File: src/rtl/hazard_ctrl_pkg.sv
// Shared definitions for the pipeline hazard/flow controller: FSM encodings,
// register-address constants and the stall/flush control bundle.
package hazard_ctrl_pkg;

  localparam int unsigned REG_ADDR_W  = 5;
  localparam int unsigned FLUSH_CNT_W = 3;

  localparam logic [REG_ADDR_W-1:0] REG_ZERO = '0;

  typedef enum logic [1:0] {
    HZ_RUN     = 2'd0,
    HZ_BRFLUSH = 2'd1,
    HZ_MEMWAIT = 2'd2
  } hz_state_e;

  typedef struct packed {
    logic pc_stall;
    logic ifid_stall;
    logic ifid_flush;
    logic idex_stall;
    logic idex_flush;
    logic exmem_stall;
  } hz_ctrl_t;

  // A load in EX whose non-zero rd feeds a source the ID instruction reads.
  function automatic logic load_use_hit(
    input logic                  mem_read,
    input logic [REG_ADDR_W-1:0] rd,
    input logic [REG_ADDR_W-1:0] rs1,
    input logic [REG_ADDR_W-1:0] rs2,
    input logic                  uses_rs2
  );
    return mem_read && (rd != REG_ZERO) &&
           ((rd == rs1) || (uses_rs2 && (rd == rs2)));
  endfunction

endpackage

File: src/rtl/hazard_ctrl_sat_counter.sv
// Saturating up-counter used for the hazard controller performance counters.
module hazard_ctrl_sat_counter #(
  parameter int unsigned CNT_W = 32
) (
  input  logic             CLK_i,
  input  logic             RSTn_i,
  input  logic             inc,
  output logic [CNT_W-1:0] count
);

  always_ff @(posedge CLK_i or negedge RSTn_i) begin
    if (!RSTn_i) begin
      count <= '0;
    end else if (inc && (count != '1)) begin
      count <= count + CNT_W'(1);
    end
  end

endmodule

File: src/rtl/hazard_ctrl.sv
// Pipeline hazard/flow controller: load-use stalls, taken-branch drains and
// memory-wait freezes for the IF/ID, ID/EX and EX/MEM latches.
module hazard_ctrl
  import hazard_ctrl_pkg::*;
#(
  parameter int unsigned FLUSH_CYCLES = 1,
  parameter int unsigned CNT_W        = 32
) (
  input  logic                  CLK_i,
  input  logic                  RSTn_i,
  input  logic [REG_ADDR_W-1:0] id_addrSrc1_i,
  input  logic [REG_ADDR_W-1:0] id_addrSrc2_i,
  input  logic                  id_usesSrc2_i,
  input  logic                  ex_memRead_i,
  input  logic [REG_ADDR_W-1:0] ex_regDest_i,
  input  logic                  branch_taken_i,
  input  logic                  mem_req_i,
  input  logic                  mem_ready_i,
  output logic                  pc_stall_o,
  output logic                  ifid_stall_o,
  output logic                  ifid_flush_o,
  output logic                  idex_stall_o,
  output logic                  idex_flush_o,
  output logic                  exmem_stall_o,
  output logic [CNT_W-1:0]      stall_cnt_o,
  output logic [CNT_W-1:0]      flush_cnt_o
);

  hz_state_e              state_q, state_d;
  logic [FLUSH_CNT_W-1:0] flush_rem_q, flush_rem_d;
  hz_ctrl_t               ctrl;
  logic                   flush_evt;
  logic                   mem_hold;
  logic                   load_use;

  assign load_use = load_use_hit(ex_memRead_i, ex_regDest_i, id_addrSrc1_i,
                                 id_addrSrc2_i, id_usesSrc2_i);

  always_ff @(posedge CLK_i or negedge RSTn_i) begin
    if (!RSTn_i) begin
      state_q     <= HZ_RUN;
      flush_rem_q <= '0;
    end else begin
      state_q     <= state_d;
      flush_rem_q <= flush_rem_d;
    end
  end

  // A memory hold freezes everything, including any pending flush count.
  always_comb begin
    state_d     = (state_q == HZ_BRFLUSH) ? HZ_BRFLUSH : HZ_RUN;
    flush_rem_d = flush_rem_q;
    ctrl        = '0;
    flush_evt   = 1'b0;
    mem_hold    = (state_q == HZ_MEMWAIT) ? !mem_ready_i
                                          : (mem_req_i && !mem_ready_i);

    if (mem_hold) begin
      ctrl.pc_stall    = 1'b1;
      ctrl.ifid_stall  = 1'b1;
      ctrl.idex_stall  = 1'b1;
      ctrl.exmem_stall = 1'b1;
      state_d          = HZ_MEMWAIT;
    end else begin
      if (state_q == HZ_MEMWAIT) begin
        state_d = (flush_rem_q != '0) ? HZ_BRFLUSH : HZ_RUN;
      end
      if (branch_taken_i) begin
        ctrl.ifid_flush = 1'b1;
        ctrl.idex_flush = 1'b1;
        flush_evt       = 1'b1;
        if (FLUSH_CYCLES > 1) begin
          flush_rem_d = FLUSH_CNT_W'(FLUSH_CYCLES - 1);
          state_d     = HZ_BRFLUSH;
        end else begin
          flush_rem_d = '0;
          state_d     = HZ_RUN;
        end
      end else if (state_q == HZ_BRFLUSH) begin
        ctrl.ifid_flush = 1'b1;
        flush_rem_d     = flush_rem_q - FLUSH_CNT_W'(1);
        state_d         = (flush_rem_q <= FLUSH_CNT_W'(1)) ? HZ_RUN : HZ_BRFLUSH;
      end else if (load_use) begin
        ctrl.pc_stall   = 1'b1;
        ctrl.ifid_stall = 1'b1;
        ctrl.idex_flush = 1'b1;
      end
    end
  end

  assign pc_stall_o    = RSTn_i & ctrl.pc_stall;
  assign ifid_stall_o  = RSTn_i & ctrl.ifid_stall;
  assign ifid_flush_o  = RSTn_i & ctrl.ifid_flush;
  assign idex_stall_o  = RSTn_i & ctrl.idex_stall;
  assign idex_flush_o  = RSTn_i & ctrl.idex_flush;
  assign exmem_stall_o = RSTn_i & ctrl.exmem_stall;

  hazard_ctrl_sat_counter #(.CNT_W(CNT_W)) u_stall_cnt (
    .CLK_i  (CLK_i),
    .RSTn_i (RSTn_i),
    .inc    (pc_stall_o),
    .count  (stall_cnt_o)
  );

  hazard_ctrl_sat_counter #(.CNT_W(CNT_W)) u_flush_cnt (
    .CLK_i  (CLK_i),
    .RSTn_i (RSTn_i),
    .inc    (flush_evt & RSTn_i),
    .count  (flush_cnt_o)
  );

endmodule
File: config.mk
export PLATFORM = asap7
export DESIGN_NAME = hazard_ctrl
export DESIGN_NICKNAME = d
export VERILOG_FILES = /design/src/rtl/hazard_ctrl_pkg.sv /design/src/rtl/hazard_ctrl_sat_counter.sv /design/src/rtl/hazard_ctrl.sv
export SDC_FILE = /design/constraint.sdc
export NUM_CORES = 1
export LEC_CHECK = 0
export BUFFER_PORTS_ARGS = -buffer_cell BUFx4_ASAP7_75t_R
export CAP_MARGIN = 0
export CELL_PAD_IN_SITES_DETAIL_PLACEMENT = 1
export CELL_PAD_IN_SITES_GLOBAL_PLACEMENT = 2
export CORE_MARGIN = 1
export CORE_UTILIZATION = 39
export CORNER = TC
export DETAILED_ROUTE_END_ITERATION = 16
export GPL_ROUTABILITY_DRIVEN = 0
export PLACE_DENSITY = 0.85
export SYNTH_ARGS = -nofsm -noshare
export SYNTH_HDL_FRONTEND = slang
export SYNTH_SLANG_ARGS = --single-unit
File: constraint.sdc
# times in ps, capacitances in fF
create_clock -name CLK_i -period 853 [get_ports CLK_i]
set_clock_uncertainty 5 [all_clocks]
set_input_delay 42.65 -clock CLK_i [delete_from_list [all_inputs] [get_ports CLK_i]]
set_output_delay 42.65 -clock CLK_i [all_outputs]
set_load 2 [all_outputs]
File: asap7_excerpts/config.mk
# Excerpt of asap7/config.mk
# The design's config.mk overrides what is set with ?=.
export DONT_USE_CELLS          = *x1p*_ASAP7* *xp*_ASAP7*
export DONT_USE_CELLS          += SDF* ICG*
export PLACE_DENSITY ?= 0.60
export MIN_ROUTING_LAYER       ?= M2
export MIN_CLK_ROUTING_LAYER   ?= M4
export MAX_ROUTING_LAYER       ?= M7
File: asap7_excerpts/tech.lef
# Excerpt of asap7/lef/asap7_tech_1x_201209.lef
LAYER M1
  TYPE ROUTING ;
  DIRECTION VERTICAL ;
  PITCH 0.036 ;
  WIDTH 0.018 ;
END M1
LAYER M2
  TYPE ROUTING ;
  DIRECTION HORIZONTAL ;
  WIDTH 0.018 ;
  PITCH 0.045 0.036 ;
END M2
LAYER M3
  TYPE ROUTING ;
  DIRECTION VERTICAL ;
  PITCH 0.036 ;
  WIDTH 0.018 ;
END M3
LAYER M4
  TYPE ROUTING ;
  DIRECTION HORIZONTAL ;
  PITCH 0.048 ;
  WIDTH 0.024 ;
END M4
LAYER M5
  TYPE ROUTING ;
  DIRECTION VERTICAL ;
  PITCH 0.048 ;
  WIDTH 0.024 ;
END M5
LAYER M6
  TYPE ROUTING ;
  DIRECTION HORIZONTAL ;
  PITCH 0.064 ;
  WIDTH 0.032 ;
END M6
LAYER M7
  TYPE ROUTING ;
  DIRECTION VERTICAL ;
  PITCH 0.064 ;
  WIDTH 0.032 ;
  TYPE ROUTING ;
  DIRECTION VERTICAL ;
END M7
# Excerpt of asap7/lef/asap7sc7p5t_28_R_1x_220121a.lef
SITE asap7sc7p5t
  CLASS CORE ;
  SIZE 0.054 BY 0.270 ;
END asap7sc7p5t
File: asap7_excerpts/setRC.tcl
# Excerpt of asap7/setRC.tcl
# kohm/um and fF/um, for estimates until the routed wires are extracted.
set_layer_rc -layer M2 -resistance 4.62311E-02 -capacitance 1.84542E-01
set_layer_rc -layer M3 -resistance 3.63251E-02 -capacitance 1.53955E-01
set_layer_rc -layer M4 -resistance 2.03083E-02 -capacitance 1.89434E-01
set_layer_rc -layer M5 -resistance 1.93005E-02 -capacitance 1.71593E-01
set_layer_rc -layer M6 -resistance 1.18619E-02 -capacitance 1.76146E-01
set_layer_rc -layer M7 -resistance 1.25311E-02 -capacitance 1.47030E-01
set_wire_rc -signal -resistance 3.23151E-02 -capacitance 1.73323E-01
set_wire_rc -clock -resistance 5.13971E-02 -capacitance 1.44549E-01
File: asap7_excerpts/cells.lib
/* Excerpt of the cell library that the flow read, with its values unchanged. Cells: for some kinds
   of gate, the type with the most total area after synthesis (run 1). Some cells of the worst setup
   path after synthesis (run 1) are included. Delay tables are given for some arcs of that path.
   Where several tables fit an arc's edges, the slowest sets its delay; tables that set no delay on
   this path are left out. Units and nominal conditions, the same in each file, are given once.
   Everything else is left out. */
/* asap7/lib/NLDM/asap7sc7p5t_AO_RVT_TT_nldm_211120.lib.gz */
library (asap7sc7p5t_AO_RVT_TT_nldm_211120) {
  delay_model : table_lookup;
  capacitive_load_unit (1,ff);
  leakage_power_unit : "1pW";
  time_unit : "1ps";
  voltage_unit : "1V";
  input_threshold_pct_fall : 50;
  input_threshold_pct_rise : 50;
  nom_temperature : 25;
  nom_voltage : 0.7;
  output_threshold_pct_fall : 50;
  output_threshold_pct_rise : 50;
  slew_lower_threshold_pct_fall : 10;
  slew_lower_threshold_pct_rise : 10;
  slew_upper_threshold_pct_fall : 90;
  slew_upper_threshold_pct_rise : 90;
  operating_conditions (PVT_0P7V_25C) {
    process : 1;
    temperature : 25;
    voltage : 0.7;
  }
  cell (AOI21x1_ASAP7_75t_R) {
    area : 0.11664;
    leakage_power () {
      value : 126.959;
    }
    pin (Y) {
      direction : output;
      function : "(!A1 * !B) + (!A2 * !B)";
    }
    pin (A1) {
      direction : input;
      capacitance : 1.11252;
    }
    pin (A2) {
      direction : input;
      capacitance : 0.963289;
    }
    pin (B) {
      direction : input;
      capacitance : 1.13437;
    }
  }
}
/* asap7/lib/NLDM/asap7sc7p5t_INVBUF_RVT_TT_nldm_220122.lib.gz */
library (asap7sc7p5t_INVBUF_RVT_TT_nldm_211120) {
  cell (INVx1_ASAP7_75t_R) {
    area : 0.04374;
    leakage_power () {
      value : 51.1588;
    }
    pin (Y) {
      direction : output;
      function : "!A";
    }
    pin (A) {
      direction : input;
      capacitance : 0.619928;
    }
  }
}
/* asap7/lib/NLDM/asap7sc7p5t_OA_RVT_TT_nldm_211120.lib.gz */
library (asap7sc7p5t_OA_RVT_TT_nldm_211120) {
  lu_table_template (delay_template_7x7_x1) {
    variable_1 : input_net_transition;
    variable_2 : total_output_net_capacitance;
  }
  cell (OAI21x1_ASAP7_75t_R) {
    area : 0.11664;
    pin (Y) {
      direction : output;
      function : "(!A1 * !A2) + (!B)";
      timing () {
        related_pin : "A1";
        timing_sense : negative_unate;
        timing_type : combinational;
        cell_rise (delay_template_7x7_x1) {
          index_1 ("5, 10, 20, 40, 80, 160, 320");
          index_2 ("0.72, 1.44, 2.88, 5.76, 11.52, 23.04, 46.08");
          values ( \
            "10.3316, 13.1814, 18.8372, 30.0249, 52.3277, 96.8692, 185.869", \
            "11.8486, 14.727, 20.4185, 31.5702, 53.9106, 98.4307, 187.404", \
            "14.9952, 18.023, 23.7343, 34.8714, 57.1136, 101.681, 190.586", \
            "19.4931, 23.4895, 30.292, 41.7025, 63.7443, 108.134, 197.146", \
            "25.6414, 30.8957, 39.9554, 54.438, 77.4349, 121.961, 210.727", \
            "34.0132, 41.0289, 53.0984, 72.1754, 102.44, 149.52, 238.686", \
            "46.4748, 55.475, 71.1027, 96.6761, 136.315, 198.535, 293.891" \
          );
        }
      }
    }
    pin (A1) {
      direction : input;
      capacitance : 1.1124;
    }
    pin (A2) {
      direction : input;
      capacitance : 0.952497;
    }
    pin (B) {
      direction : input;
      capacitance : 1.25069;
    }
  }
}
/* asap7/lib/NLDM/asap7sc7p5t_SEQ_RVT_TT_nldm_220123.lib */
library (asap7sc7p5t_SEQ_RVT_TT_nldm_220123) {
  cell (DFFASRHQNx1_ASAP7_75t_R) {
    area : 0.37908;
    leakage_power () {
      value : 288.555;
    }
    pin (QN) {
      direction : output;
      function : "IQN";
    }
    pin (CLK) {
      direction : input;
      capacitance : 0.462899;
    }
    pin (D) {
      direction : input;
      capacitance : 0.561679;
    }
    pin (RESETN) {
      direction : input;
      capacitance : 0.73979;
    }
    pin (SETN) {
      direction : input;
      capacitance : 1.07945;
    }
    ff (IQN,IQNN) {
      clear : "!SETN";
      clocked_on : "CLK";
      next_state : "!D";
      preset : "!RESETN";
    }
  }
}
/* asap7/lib/NLDM/asap7sc7p5t_SIMPLE_RVT_TT_nldm_211120.lib.gz */
library (asap7sc7p5t_SIMPLE_RVT_TT_nldm_211120) {
  lu_table_template (delay_template_7x7_x1) {
    variable_1 : input_net_transition;
    variable_2 : total_output_net_capacitance;
  }
  cell (OR3x1_ASAP7_75t_R) {
    area : 0.08748;
    leakage_power () {
      value : 98.7865;
    }
    pin (Y) {
      direction : output;
      function : "(A) + (B) + (C)";
    }
    pin (A) {
      direction : input;
      capacitance : 0.591509;
    }
    pin (B) {
      direction : input;
      capacitance : 0.553062;
    }
    pin (C) {
      direction : input;
      capacitance : 0.553348;
    }
  }
  cell (OR4x2_ASAP7_75t_R) {
    area : 0.11664;
    pin (Y) {
      direction : output;
      function : "(A) + (B) + (C) + (D)";
      timing () {
        related_pin : "D";
        timing_sense : positive_unate;
        timing_type : combinational;
        cell_fall (delay_template_7x7_x1) {
          index_1 ("5, 10, 20, 40, 80, 160, 320");
          index_2 ("1.44, 2.88, 5.76, 11.52, 23.04, 46.08, 92.16");
          values ( \
            "45.4296, 50.1401, 57.5439, 69.523, 90.2096, 128.554, 203.711", \
            "46.4845, 51.2015, 58.6112, 70.5957, 91.2721, 129.644, 204.758", \
            "48.3462, 53.0483, 60.4721, 72.4576, 93.1224, 131.505, 206.642", \
            "51.7087, 56.423, 63.8221, 75.8434, 96.5163, 134.886, 210.027", \
            "57.3003, 62.1038, 69.6292, 81.6375, 102.422, 140.747, 215.881", \
            "65.2709, 70.2597, 78.069, 90.4628, 111.522, 150.211, 225.392", \
            "78.0544, 83.3712, 91.613, 104.494, 126.104, 165.046, 240.467" \
          );
        }
      }
    }
    pin (A) {
      direction : input;
      capacitance : 0.594252;
    }
    pin (B) {
      direction : input;
      capacitance : 0.551577;
    }
    pin (C) {
      direction : input;
      capacitance : 0.548324;
    }
    pin (D) {
      direction : input;
      capacitance : 0.565738;
    }
  }
  cell (XNOR2x1_ASAP7_75t_R) {
    area : 0.17496;
    pin (Y) {
      direction : output;
      function : "(A * B) + (!A * !B)";
      timing () {
        related_pin : "B";
        timing_sense : positive_unate;
        timing_type : combinational;
        when : "A";
        cell_rise (delay_template_7x7_x1) {
          index_1 ("5, 10, 20, 40, 80, 160, 320");
          index_2 ("0.72, 1.44, 2.88, 5.76, 11.52, 23.04, 46.08");
          values ( \
            "19.3658, 21.4455, 24.9626, 31.2122, 42.8839, 65.7244, 111.225", \
            "20.511, 22.589, 26.14, 32.3842, 44.0577, 66.9062, 112.406", \
            "22.8288, 24.8575, 28.4191, 34.6626, 46.3444, 69.1634, 114.738", \
            "26.5616, 28.6793, 32.3506, 38.7145, 50.4464, 73.3085, 118.831", \
            "32.2689, 34.4642, 38.1911, 44.6538, 56.5189, 79.5159, 125.016", \
            "40.1021, 42.4455, 46.3233, 52.9193, 64.8515, 87.8972, 133.835", \
            "50.396, 53.0835, 57.3346, 64.2145, 76.3749, 99.424, 145.03" \
          );
        }
      }
    }
    pin (A) {
      direction : input;
      capacitance : 1.51956;
    }
    pin (B) {
      direction : input;
      capacitance : 1.51635;
    }
  }
  cell (XNOR2x2_ASAP7_75t_R) {
    area : 0.16038;
    leakage_power () {
      value : 236.537;
    }
    pin (Y) {
      direction : output;
      function : "(A * B) + (!A * !B)";
    }
    pin (A) {
      direction : input;
      capacitance : 0.972655;
    }
    pin (B) {
      direction : input;
      capacitance : 0.940348;
    }
  }
}
* After elaboration in Yosys (flattened, before gate mapping)
Cells that the tools add are included.
** Storage, ports and cells
- Flip-flop bits (word level) :: 69
- Bits of input ports :: 22
- Logic and storage cells :: 56
** Operators by class
- Add/subtract/negate cells :: 3
- Magnitude comparators :: 1
- Eq/ne operators :: 6
- Mux-type cells :: 23
- Bitwise operators :: 7
- Reduce and logical (&&, ||, !) cells :: 12
** Operators with widths (number)
- adder 32 x 1 -> 32 bit, second input constant :: 2
- != test 32 bit, second input constant :: 2
- 2-to-1 mux 1 bit :: 14
- 2-to-1 mux 2 bit :: 7
- equality test 5 bit :: 2
- AND 1 bit :: 6
- logical AND 1 bit :: 6
- 2-to-1 mux 3 bit :: 2
- nonzero test 5 bit :: 1
- <= comparator 3 x 1 -> 1 bit, second input constant :: 1
- nonzero test 3 bit :: 1
- subtractor 3 x 1 -> 3 bit, second input constant :: 1
- equality test 2 x 1 -> 1 bit, second input constant :: 1
- equality test 2 bit, second input constant :: 1
- AND reduction 2 bit :: 1
- nonzero test 2 bit :: 1
- zero test 1 bit :: 1
- logical OR 1 bit :: 1
- inverter 1 bit :: 1

* Depth between registers and ports, before layout
Gate-level depths: netlist (run 1).
- Word-level depth :: 10
- Gate-level depth with buffers :: 9
- Depth with buffers taken out :: 8

* Modules after synthesis
From an unflattened synthesis (run 1), not the netlist that was laid out.
** Second synthesis, totals
- Cell total of the unflattened synthesis :: 417
- Area, all modules :: 59.078 µm²
** Modules (own cells, without submodules)
- hazard_ctrl_sat_counter :: instances 2, cells an instance 177, area an instance 25.661 µm², seq. area each 12.131 µm²
- hazard_ctrl :: instances 1, cells an instance 63, area an instance 7.757 µm², seq. area each 1.895 µm²

* Worst setup path after synthesis (run 1)
Ideal clock, no wire load.
- Path kind :: flip-flop to flip-flop
- Start :: register u_flush_cnt.count[0]
- End :: register u_flush_cnt.count[16]
- Data arrival time :: 338.3 ps
- Data required time :: 821.5 ps
- Slack :: 483.3 ps
- Stages on the path, launching flop included :: 8
- Path buffers :: 0
- Path through :: DFFASRHQNx1 > OR4x2 > OR4x2 > OR3x2 > OAI21x1 > OR4x1 > OR2x2 > XNOR2x1
** Between the ends
- Word-level cells in the longest chain between the ends :: 2
- Elaborated cells between the ends (all ways) :: 3
** Ends and longest elaborated chain
- start, declared :: line hazard_ctrl_sat_counter.sv:8 : output logic [CNT_W-1:0] count
- start signal, assigned :: line hazard_ctrl_sat_counter.sv:15 : count <= count + CNT_W'(1);
- parallel branches: the longest is 2 deep, another holds adder 32 x 1 -> 32 bit
Several ways; the timed one is not identified.
A chain may end at the register's enable or synchronous reset.

* Final worst setup path (run 1)
- Start :: register u_flush_cnt.count[1]
- End :: register u_flush_cnt.count[10]
Same word-level chain as after synthesis.

* The excerpt's cells in the synthesized netlist (run 1)
** Cells by type
- DFFASRHQNx1 :: number 69, area 26.157 µm²
- XNOR2x2 :: number 38, area 6.094 µm²
- INVx1 :: number 85, area 3.718 µm²
- OR3x1 :: number 26, area 2.274 µm²
- XNOR2x1 :: number 10, area 1.750 µm²
- AOI21x1 :: number 12, area 1.400 µm²
- OAI21x1 :: number 12, area 1.400 µm²
- OR4x2 :: number 4, area 0.467 µm²
- types not in the excerpt (24) :: number 116, area 11.489 µm²
- all cells :: number 372, area 54.748 µm²

* Cell delays on the worst setup path before layout (run 1)
Ideal clock, no wire load.
** Start of the path
- Path kind :: flip-flop to flip-flop
- Launch clock arrival :: 0.0 ps
** Arcs
- DFFASRHQNx1 :: timing arc CLK->QN, edges rise->fall, input slew 0.0 ps, fanout 4, load capacitance 2.83 fF, arc delay 65.2 ps
- OR4x2 :: timing arc D->Y, edges fall->fall, input slew 37.8 ps, fanout 4, load capacitance 2.75 fF, arc delay 55.6 ps
- OR4x2 :: timing arc C->Y, edges fall->fall, input slew 22.2 ps, fanout 7, load capacitance 4.69 fF, arc delay 57.6 ps
- OR3x2 :: timing arc A->Y, edges fall->fall, input slew 29.0 ps, fanout 7, load capacitance 4.40 fF, arc delay 46.7 ps
- OAI21x1 :: timing arc A1->Y, edges fall->rise, input slew 24.7 ps, fanout 9, load capacitance 5.59 fF, arc delay 35.8 ps
- OR4x1 :: timing arc D->Y, edges rise->rise, input slew 56.1 ps, fanout 3, load capacitance 2.08 fF, arc delay 33.1 ps
- OR2x2 :: timing arc B->Y, edges rise->rise, input slew 22.3 ps, fanout 1, load capacitance 1.51 fF, arc delay 23.7 ps
- XNOR2x1 :: timing arc B->Y, edges rise->rise, input slew 11.8 ps, fanout 1, load capacitance 0.56 fF, arc delay 20.5 ps
** At the end point
- Data arrival time :: 338.3 ps
- Data required time :: 821.5 ps
- Slack :: 483.3 ps

==> results.md, run 1 <==
- Drt total wl: 1110 um
- Seq/Total Area, Yosys: between 40 and 50%
- Yosys cell types: 32
- Pins over their slew limit: 0
- Status: complete, no violations
- Layout area overhead: 29.6%
- CTS tree: done
- Crit path arrival time: around 470 ps
- CTS Buf Count: 9
- Worst Slack Setup Final: 427 ps
- Crit path largest cell delay: about 76 ps
- Crit path capture type: register
- # IOs: 92
- Post-synth top cells: 85 x INVx1, 69 x DFFASRHQNx1, 38 x XNOR2x2, 26 x OR3x1, 20 x OR4x1
- Fmax: 2340 MHz
- Die Y: approximately 14 um
- Pre-CTS setup slack: between 400 and 500 ps
- Largest net degree at the start of global routing: between 70 and 80
- Starting DRT DRC Count: 59
- Die area: ~190 sq um
- Final worst-path cycle share: between 40% and 50%
- Max_cap viols: 0
- WL M4: 76 um
- Clk buf depth: 2
- Setup TNS: 0 ps
- Slew @ Worst Pin: about 180 ps
- Top post-synthesis cells by area: DFFASRHQNx1 48%, XNOR2x2 11%, INVx1 6.8%
- Hold WC Path Type: in2async
- Slew headroom: between 40% and 50%
- Sink Count: 69
- Top FF cell, synth: DFFASRHQNx1
- Drt drc: 0
- Yosys top cell area share: 47.8%
- Post-CTS Hold Fix Bufs: 0
- M3 WL: ~560 um
- Leading area contributor after synthesis: DFFASRHQNx1
- Ys async rst share: 100%
- Clk Latency, worst-skew pair: between 60 and 70 ps
- Seq cells post-synth: between 60 and 70
- Pwr dens: 3570 mW/mm^2
- Slowest CP cell: DFFASRHQNx1
- CTS resizes: 0
- Initial core utilization: between 40% and 50%
- Static Leakage: between 50 and 60 nW
- Core ar.: around 140 sq um
- Layout cell share with drive strength beyond 1: between 30% and 40%
- Drt wl/cell: 1.77 um
- Clock transition at path regs: between 20 and 25 ps
- H-tree depth: 3
- Top delay family on crit path: simple AND/OR/NAND/NOR gates
- Mean Syn Cell Area: 0.147 sq um
- M2 WL: between 400 and 500 um
- Crit path top cell by count: OR4x2
- RSZ-0062 raised after global routing: no
- Synthesized instance count: between 300 and 400
- Nets: between 500 and 600
- Chip width: approximately 14 um
- DPL Wire Length: approximately 860 um
- Crit-path max FO: 18
- Port Buffers: 91
- Startpoint types: register
- Total GRT Usage: 7.44%
- Dpl cells: 611
- Tmin final: ~430 ps
- Final Hold Viols: 0
- Total grt overflow: 0
- Post-DR vias/cell: ~6.0
- Maximum resistive drop on vdd: roughly 0.0011 V
- First-pass GRT wire length: approximately 1900 um
- Postcts setup bufs: 0
- Most common cell in the synthesized netlist: INVx1
- Worst path bufs/invs: 0
- # rows: 43
- YS warnings: 1
- Overall power: 0.254 mW
- Post-DRT Antenna Nets: 0
- CP Cell Sequence: OR4x2 > OR4x2 > OR3x2 > OAI21x1 > OR4x2 > OR3x1 > XNOR2x1
- Detailed Routing Iterations Pass 1: 3
- Root Buffer: BUFx4
- Vias in the first global route: 3,912
- Worst EP required: 892 ps
- Cell Count, Final, Fillers Out: between 600 and 700
- Final Setup Violations: 0
- Crit Path Class: reg2reg
- Mapped Area: between 50 and 60 sq um
- Vias post-DR: 3,763
- Number of diodes: 0
[routing by layer]
| layer | global-route usage [%] | up-vias | share of wire (%) |
|---|---|---|---|
| M2 | 15.9 | 2084 | 38 |
| M3 | 14.8 | 168 | 50 |
| M7 | 0 | - | 0 |
| M6 | 0 | 0 | 0 |
| M4 | 2.83 | 64 | 6.9 |
| M1 | - | 1447 | - |
| M5 | 3.06 | 0 | 4.4 |
[cell type report]
type / count / area, sq um
tie: 69 / 3.02
multi-input combinational: 211 / 24.3
tap: 86 / 2.51
fill: 949 / 65.7
clock buffer: 15 / 1.92
sequential: 69 / 26.2
inverter: 85 / 3.72
timing repair buffer: 91 / 9.29
clock inverter: 1 / 0.102
[final timing paths]
kind,cells past startpoint,slack (ps),to,startpoint
max,7,427,u_flush_cnt.count[10],u_flush_cnt.count[1]
min in group CLK_i,3,16,flush_rem_q[1],branch_taken_i
min,1,2,u_flush_cnt.count[29],RSTn_i
max reg2reg,7,427,u_flush_cnt.count[10],u_flush_cnt.count[1]
max in group asynchronous,1,793,u_stall_cnt.count[2],RSTn_i
min reg2reg,1,55,u_flush_cnt.count[31],u_flush_cnt.count[31]
[logic make-up after synthesis]
kind of cell              after synthesis  synth area share, %
AOI/OAI and AO/OA                      45                 9.51
and+or+nand+nor                       118                 20.5
DFF                                    69                 47.8
buffers and inverters                  91                 7.83
other                                   1               0.0799
xor gates and xnor gates               48                 14.3
[where the power goes]
group | total [mW] | internal, mW | leakage, nW | switching (mW)
Clock | 0.0758 | 0.0422 | 2.60 | 0.0336
Sequential | 0.105 | 0.0907 | 11.9 | 0.0142
Combinational | 0.0729 | 0.0399 | 44.7 | 0.0330
Total | 0.254 | 0.173 | 59.2 | 0.0808
[registers in the layout, summed over array words and instances (netlist names)]
name and count:
u_stall_cnt.count 32, state_q 2, u_flush_cnt.count 32, flush_rem_q 3
[stage by stage]
step | hold slack (ps) | util (%) | area [sq um]
5_1_grt | 3.86 | 51.9 | 71.0
6_report | 1.79 | 51.9 | 71.0
2_1_floorplan | 16.5 | - | 57.7
4_1_cts | 5.70 | 51.9 | 71.0
3_3_place_gp | 54.1 | 50.4 | 68.9
3_5_place_dp | 55.5 | 50.4 | 68.9
[placed cells by master, fill, tap and decap left out, types with 20 or more instances in the layout]
cell         instances
OR4x1               20
INVx1               85
XNOR2x2             38
DFFASRHQNx1         69
BUFx4              100
OR3x1               26
TIEHIx1             69
(Power assumes the default switching activity.)
==> run 2, diff against run 1 <==
CORE_UTILIZATION = 37   (was 39)
PLACE_DENSITY = 0.81   (was 0.85)
clock period = 394 ps   (was 853 ps; I/O delays follow)
==> run 2 against run 1 <==
  * Design area is 2.7% higher
  * Utilization is 1.2 points lower
  * Hold slack improved by 5.2 ps
  * Sequential power increased by 110%
  * Largest cell class unchanged
  * Die area is 4.6% higher
  * Fmax increased by 13%
  * Sequential share of layout area decreased by 0.98 points
==> results.md, run 2 (synthesis gave the netlist of run 1 again) <==
- Status: complete, no violations (unchanged)
- Final Hold Viols: 0 (unchanged)
- Max_cap viols: 0 (unchanged)
- Tmin final: 379 ps (was 426 ps)
- Slew headroom: 47.8% (was 43.8%)
- First-pass GRT wire length: 1810 um (was 1870 um)
- Vias post-DR: 3,845 (was 3,763)
- H-tree depth: 3 (unchanged)
- Number of diodes: 0 (unchanged)
- Slew @ Worst Pin: 167 ps (was 180 ps)
- Slowest CP cell: DFFASRHQNx1 (unchanged)
- Maximum resistive drop on vdd: 0.00186 V (was 0.00110 V)
- Root Buffer: BUFx4 (unchanged)
- CTS resizes: 0 (unchanged)
- Area after DPL: 70.4 sq um (was 68.9 sq um)
- Final worst-path cycle share: 96.1% (was 50.0%)
- Core ar.: 144 sq um (was 137 sq um)
- Commonest cells after routing, fill and taps aside: 100 x BUFx4, 85 x INVx1, 69 x DFFASRHQNx1, 69 x TIEHIx1, 38 x XNOR2x2 (unchanged)
- # rows: 44 (was 43)
- Die Y: 14.2 um (was 13.8 um)
- Top delay family on crit path: simple AND/OR/NAND/NOR gates (unchanged)
- Nets: 580 (was 558)
- Crit path arrival time: 419 ps (was 465 ps)
- Crit path largest cell delay: 76 ps (about the same)
- Layout area overhead: 33.2% (was 29.6%)
- WL M4: 101 um (was 76 um)
- Port Buffers: 91 (unchanged)
- M2 WL: 453 um (was 426 um)
- Post-route cell area: 72.9 sq um (was 71.0 sq um)
- Sink Count: 69 (unchanged)
- Detailed Routing Iterations Pass 1: 3 (unchanged)
- M3 WL: 535 um (was 555 um)
- Die area: 201 sq um (was 192 sq um)
- Starting DRT DRC Count: 64 (was 59)
- Worst EP required: 434 ps (was 892 ps)
- Post-DR vias/cell: 5.91 (was 6.00)
- # IOs: 92 (unchanged)
- Worst hold slack: 6.98 ps (was 1.79 ps)
- Setup TNS: 0 ps (unchanged)
- Fmax: 2640 MHz (was 2340 MHz)
- Hold WC Path Type: in2reg (was in2async)
- Total grt overflow: 0 (unchanged)
- Clk buf depth: 2 (unchanged)
- Drt wl/cell: 1.74 um (was 1.77 um)
- Crit path top cell by count: OR4x2 (unchanged)
- Largest net degree at the start of global routing: 53 (was 74)
- Crit path capture type: register (unchanged)
- Overall power: 0.563 mW (was 0.254 mW)
- Clk Latency, worst-skew pair: 64 ps (was 62 ps)
- Worst path bufs/invs: 0 (unchanged)
- Crit-path max FO: 13 (was 18)
- Top flop regs: u_flush_cnt.count (32), u_stall_cnt.count (32), flush_rem_q (3) (unchanged)
- Drt drc: 0 (unchanged)
- Worst Slack Setup Final: 15.5 ps (was 427 ps)
- Crit Path Class: reg2reg (unchanged)
- CTS Buf Count: 9 (unchanged)
- Highest Signal Layer: M5 (unchanged)
- Layout cell share with drive strength beyond 1: 37.5% (was 35.1%)
- CTS tree: done (unchanged)
- Post-DRT Antenna Nets: 0 (unchanged)
- Startpoint types: register (unchanged)
- DPL Wire Length: 888 um (was 864 um)
- Clock transition at path regs: 23 ps (was 22 ps)
- Static Leakage: 62.4 nW (was 59.2 nW)
- Drt total wl: 1130 um (was 1110 um)
- Vias in the first global route: 3,829 (was 3,912)
- RSZ-0062 raised after global routing: no (unchanged)
- Pwr dens: 7710 mW/mm^2 (was 3570 mW/mm^2)
- Total GRT Usage: 7.13% (was 7.44%)
- Pre-CTS setup slack: 9.77 ps (was 425 ps)
- Initial core utilization: 38.1% (was 40.1%)
- Commonest non-fill, non-tap cell in the layout: BUFx4 (unchanged)
- Pins over their slew limit: 0 (unchanged)
- CP Cell Sequence: OR4x2 > OR4x2 > OR3x2 > OAI21x1 > OR4x1 > OR2x2 > XNOR2x1 (was OR4x2 > OR4x2 > OR3x2 > OAI21x1 > OR4x2 > OR3x1 > XNOR2x1)
- Final Setup Violations: 0 (unchanged)
- Chip width: 14.2 um (was 13.8 um)
## run 2: worst reg2reg max path, stage delays in order, from the launching register on
cell and delay [ps]:
DFFASRHQNx1 76, OR4x2 57, OR4x2 50, OR3x2 37, OAI21x1 48, OR4x1 42, OR2x2 25, XNOR2x1 21
## run 2: final cells by class
type / count / area [sq um]
Sequential cell: 69 / 26.2
Timing Repair Buffer: 112 / 11.1
Tap cell: 88 / 2.57
Tie cell: 69 / 3.02
Multi-Input combinational cell: 212 / 24.3
Inverter: 85 / 3.72
Fill cell: 1019 / 70.8
Clock inverter: 1 / 0.0729
Clock buffer: 15 / 1.98
## run 2: worst paths after layout
| check | slack (ps) | cells past startpoint | startpoint | end |
|---|---|---|---|---|
| max | 15 | 7 | u_flush_cnt.count[1] | u_flush_cnt.count[16] |
| min | 7 | 4 | branch_taken_i | flush_rem_q[1] |
| max reg2reg | 15 | 7 | u_flush_cnt.count[1] | u_flush_cnt.count[16] |
| min reg2reg | 55 | 1 | u_flush_cnt.count[31] | u_flush_cnt.count[31] |
| max in group asynchronous | 307 | 4 | RSTn_i | u_stall_cnt.count[23] |
| min in group asynchronous | 15 | 4 | RSTn_i | state_q[0] |
## run 2: per-layer routing
metal	GRT usage, %	vias up
M3	13.6	163
M6	0	0
M1	-	1489
M5	2.71	0
M7	0	-
M2	15.4	2144
M4	3.42	49
## run 2: where the power goes
| group | switching (mW) | internal, mW |
|---|---|---|
| Clock | 0.0732 | 0.0951 |
| Combinational | 0.0782 | 0.0954 |
| Sequential | 0.0244 | 0.196 |
| Total | 0.176 | 0.387 |
## run 2: per-stage QoR
stage,util [%],std cells
after floorplan,-,440
after global placement,49.0,629
after detailed placement,49.0,629
after CTS,50.7,650
after global routing,50.7,651
final,50.7,651
## run 2: what timing repair did
action | 4_1_cts | 5_1_grt
hold buffers | 5 | 0
hold endpoints to repair | 21 | 0
setup buffers | 0 | 0
endpoints found under the setup margin | 0 | 3
==> run 3, diff against run 2 <==
CORE_UTILIZATION = 38   (was 37)
CTS_BUF_LIST = BUFx8_ASAP7_75t_R   (was unset)
PLACE_DENSITY = 0.83   (was 0.81)
==> run 3 against run 2 <==
  * Sequential power hardly changed
  * Total power decreased by 1.6%
  * Wire length rose by 1.2%
  * Critical endpoint is now u_stall_cnt.count[10]
==> results.md, run 3 (synthesis gave the netlist of run 1 again) <==
- Status: complete, no violations (unchanged)
- Pins over their slew limit: 0 (unchanged)
- Capture point of the worst reg-to-reg path: u_stall_cnt.count[10] (was u_flush_cnt.count[16])
- Largest net degree at the start of global routing: 48 (was 53)
- Pre-CTS setup slack: 14.8 ps (was 9.77 ps)
- Net switching power: 0.178 mW (was 0.176 mW)
- Top flop regs: u_flush_cnt.count (32), u_stall_cnt.count (32), flush_rem_q (3) (unchanged)
- Worst Slack Setup Final: 17.4 ps (was 15.5 ps)
- CTS tree: done (unchanged)
- Post-DRT Antenna Nets: 0 (unchanged)
- Fmax: 2660 MHz (was 2640 MHz)
- Dpl cells: 624 (was 629)
- Chip width: 14.0 um (was 14.2 um)
- Post-DR vias/cell: 6.02 (was 5.91)
- CTS resizes: 0 (unchanged)
- H-tree depth: 3 (unchanged)
- Slew @ Worst Pin: 149 ps (was 167 ps)
- Maximum resistive drop on vdd: 0.00231 V (was 0.00186 V)
- Vias post-DR: 3,866 (was 3,845)
- Layout area overhead: 31.7% (was 33.2%)
- RSZ-0062 raised after global routing: no (unchanged)
- R2R Setup Slk: 17 ps (was 15 ps)
- Final Setup Violations: 0 (unchanged)
- Commonest cells after routing, fill and taps aside: 91 x BUFx4, 90 x INVx1, 69 x DFFASRHQNx1, 69 x TIEHIx1, 38 x XNOR2x2 (was 100 x BUFx4, 85 x INVx1, 69 x DFFASRHQNx1, 69 x TIEHIx1, 38 x XNOR2x2)
- Detailed Routing Iterations Pass 1: 3 (unchanged)
- Hold EP: flush_rem_q[1] (unchanged)
- Starting DRT DRC Count: 85 (was 64)
- Number of diodes: 0 (unchanged)
- Worst Reg-to-Reg Cells: 7 (unchanged)
- Crit Path Class: reg2reg (unchanged)
- Nets: 571 (was 580)
- Power share of the clock group: 28.0% (was 29.9%)
- Drt total wl: 1140 um (was 1130 um)
- Final Hold Viols: 0 (unchanged)
- Cell Count, Final, Fillers Out: 642 (was 651)
- Clk buf depth: 2 (unchanged)
- Vias in the first global route: 3,933 (was 3,829)
- R2r startpoint: u_stall_cnt.count[1] (was u_flush_cnt.count[1])
- Clk Latency, worst-skew pair: 53 ps (was 64 ps)
- Total grt overflow: 0 (unchanged)
- Die Y: 14.0 um (was 14.2 um)
- Tmin final: 377 ps (was 379 ps)
- DPL Wire Length: 908 um (was 888 um)
- CTS Buf Count: 9 (unchanged)
- Clock transition at path regs: 15 ps (was 23 ps)
- Pint: 0.375 mW (was 0.387 mW)
- Hold Path Stages: 3 (was 4)
- Crit path arrival time: 407 ps (was 419 ps)
- Combinational Power Share: 32.1% (was 30.9%)
- Setup TNS: 0 ps (unchanged)
- Switching part of the total power: 32.2% (was 31.3%)
- Final worst-path cycle share: 95.6% (was 96.1%)
- Crit-path max FO: 21 (was 13)
- Initial core utilization: 38.6% (was 38.1%)
- Root Buffer: BUFx8 (was BUFx4)
- Port Buffers: 91 (unchanged)
- Overall power: 0.553 mW (was 0.563 mW)
- Worst hold slack: 3.47 ps (was 6.98 ps)
- Die area: 196 sq um (was 201 sq um)
- Seq. cell area: 26.2 sq um (unchanged)
- Sink Count: 69 (unchanged)
- Sequential Power Share: 39.9% (was 39.2%)
- Static Leakage: 60.9 nW (was 62.4 nW)
- # IOs: 92 (unchanged)
- # rows: 44 (unchanged)
- Start point of the worst hold path: branch_taken_i (unchanged)
- Layout cell share with drive strength beyond 1: 35.7% (was 37.5%)
- Max_cap viols: 0 (unchanged)
- Startpoint types: register (unchanged)
- Core ar.: 142 sq um (was 144 sq um)
- Slew headroom: 53.4% (was 47.8%)
- Total GRT Usage: 7.58% (was 7.13%)
- Drt wl/cell: 1.78 um (was 1.74 um)
- First-pass GRT wire length: 1900 um (was 1810 um)
- Worst EP required: 424 ps (was 434 ps)
- Crit path capture type: register (unchanged)
- Fillers: 976 (was 1,019)
- Pwr dens: 7680 mW/mm^2 (was 7710 mW/mm^2)
- Area of the multi-input gates: 24.3 sq um (about the same)
- Drt drc: 0 (unchanged)
- Commonest non-fill, non-tap cell in the layout: BUFx4 (unchanged)
- Hold WC Path Type: in2reg (unchanged)
## run 3: worst max-delay path: stages (launching register included)
cell and delay (ps):
DFFASRHQNx1 69, OR4x1 54, OR3x1 46, OR4x1 47
NOR2x1 19, AO21x2 51, OR5x1 41, XNOR2x2 24
## run 3: layout make-up
class | instances | share of cell area, %
Clock inverter | 7 | 0.465
Clock buffer | 9 | 2.18
Multi-Input combinational cell | 211 | 33.7
Sequential cell | 69 | 36.3
Inverter | 85 | 5.16
Timing Repair Buffer | 104 | 14.5
Tie cell | 69 | 4.19
Tap cell | 88 | 3.56
## run 3: worst max-delay path by stage
stage | slack [ps] | endpoint | startpoint | cells after the start
final | 17 | u_stall_cnt.count[10] | u_stall_cnt.count[1] | 7
after global routing | 2 | u_stall_cnt.count[28] | u_stall_cnt.count[1] | 7
after CTS | 18 | u_stall_cnt.count[10] | u_stall_cnt.count[1] | 7
after detailed placement | 15 | u_stall_cnt.count[28] | u_stall_cnt.count[1] | 7
after global placement | 22 | u_stall_cnt.count[28] | u_stall_cnt.count[1] | 7
after floorplan | 24 | u_flush_cnt.count[16] | u_flush_cnt.count[0] | 7
## run 3: power groups by stage
stage	Combinational, mW	Sequential [mW]	Clock [mW]
final	0.178	0.221	0.155
after global routing	0.188	0.223	0.166
after CTS	0.180	0.221	0.158
after detailed placement	0.179	0.225	0
after global placement	0.176	0.224	0
after floorplan	0.0970	0.227	0
## run 3: metal layers
metal / vias up / global-route usage [%] / routed length, um
M6: 0 / 0 / 0
M1: 1471 / - / -
M3: 170 / 15.4 / 565
M7: - / 0 / 0
M4: 50 / 2.60 / 77
M2: 2175 / 16.4 / 462
M5: 0 / 2.67 / 38
## run 3: repair_timing
action                                 4_1_cts  5_1_grt
endpoints found under the hold margin       22        0
hold buffers                                 2        0
setup buffers                                0        0
## run 3: through the flow
step / cell area, sq um / util, %
after floorplan: 57.7 / -
after global placement: 70.0 / 49.4
after detailed placement: 70.0 / 49.4
after CTS: 72.1 / 50.8
after global routing: 72.1 / 50.8
final: 72.1 / 50.8
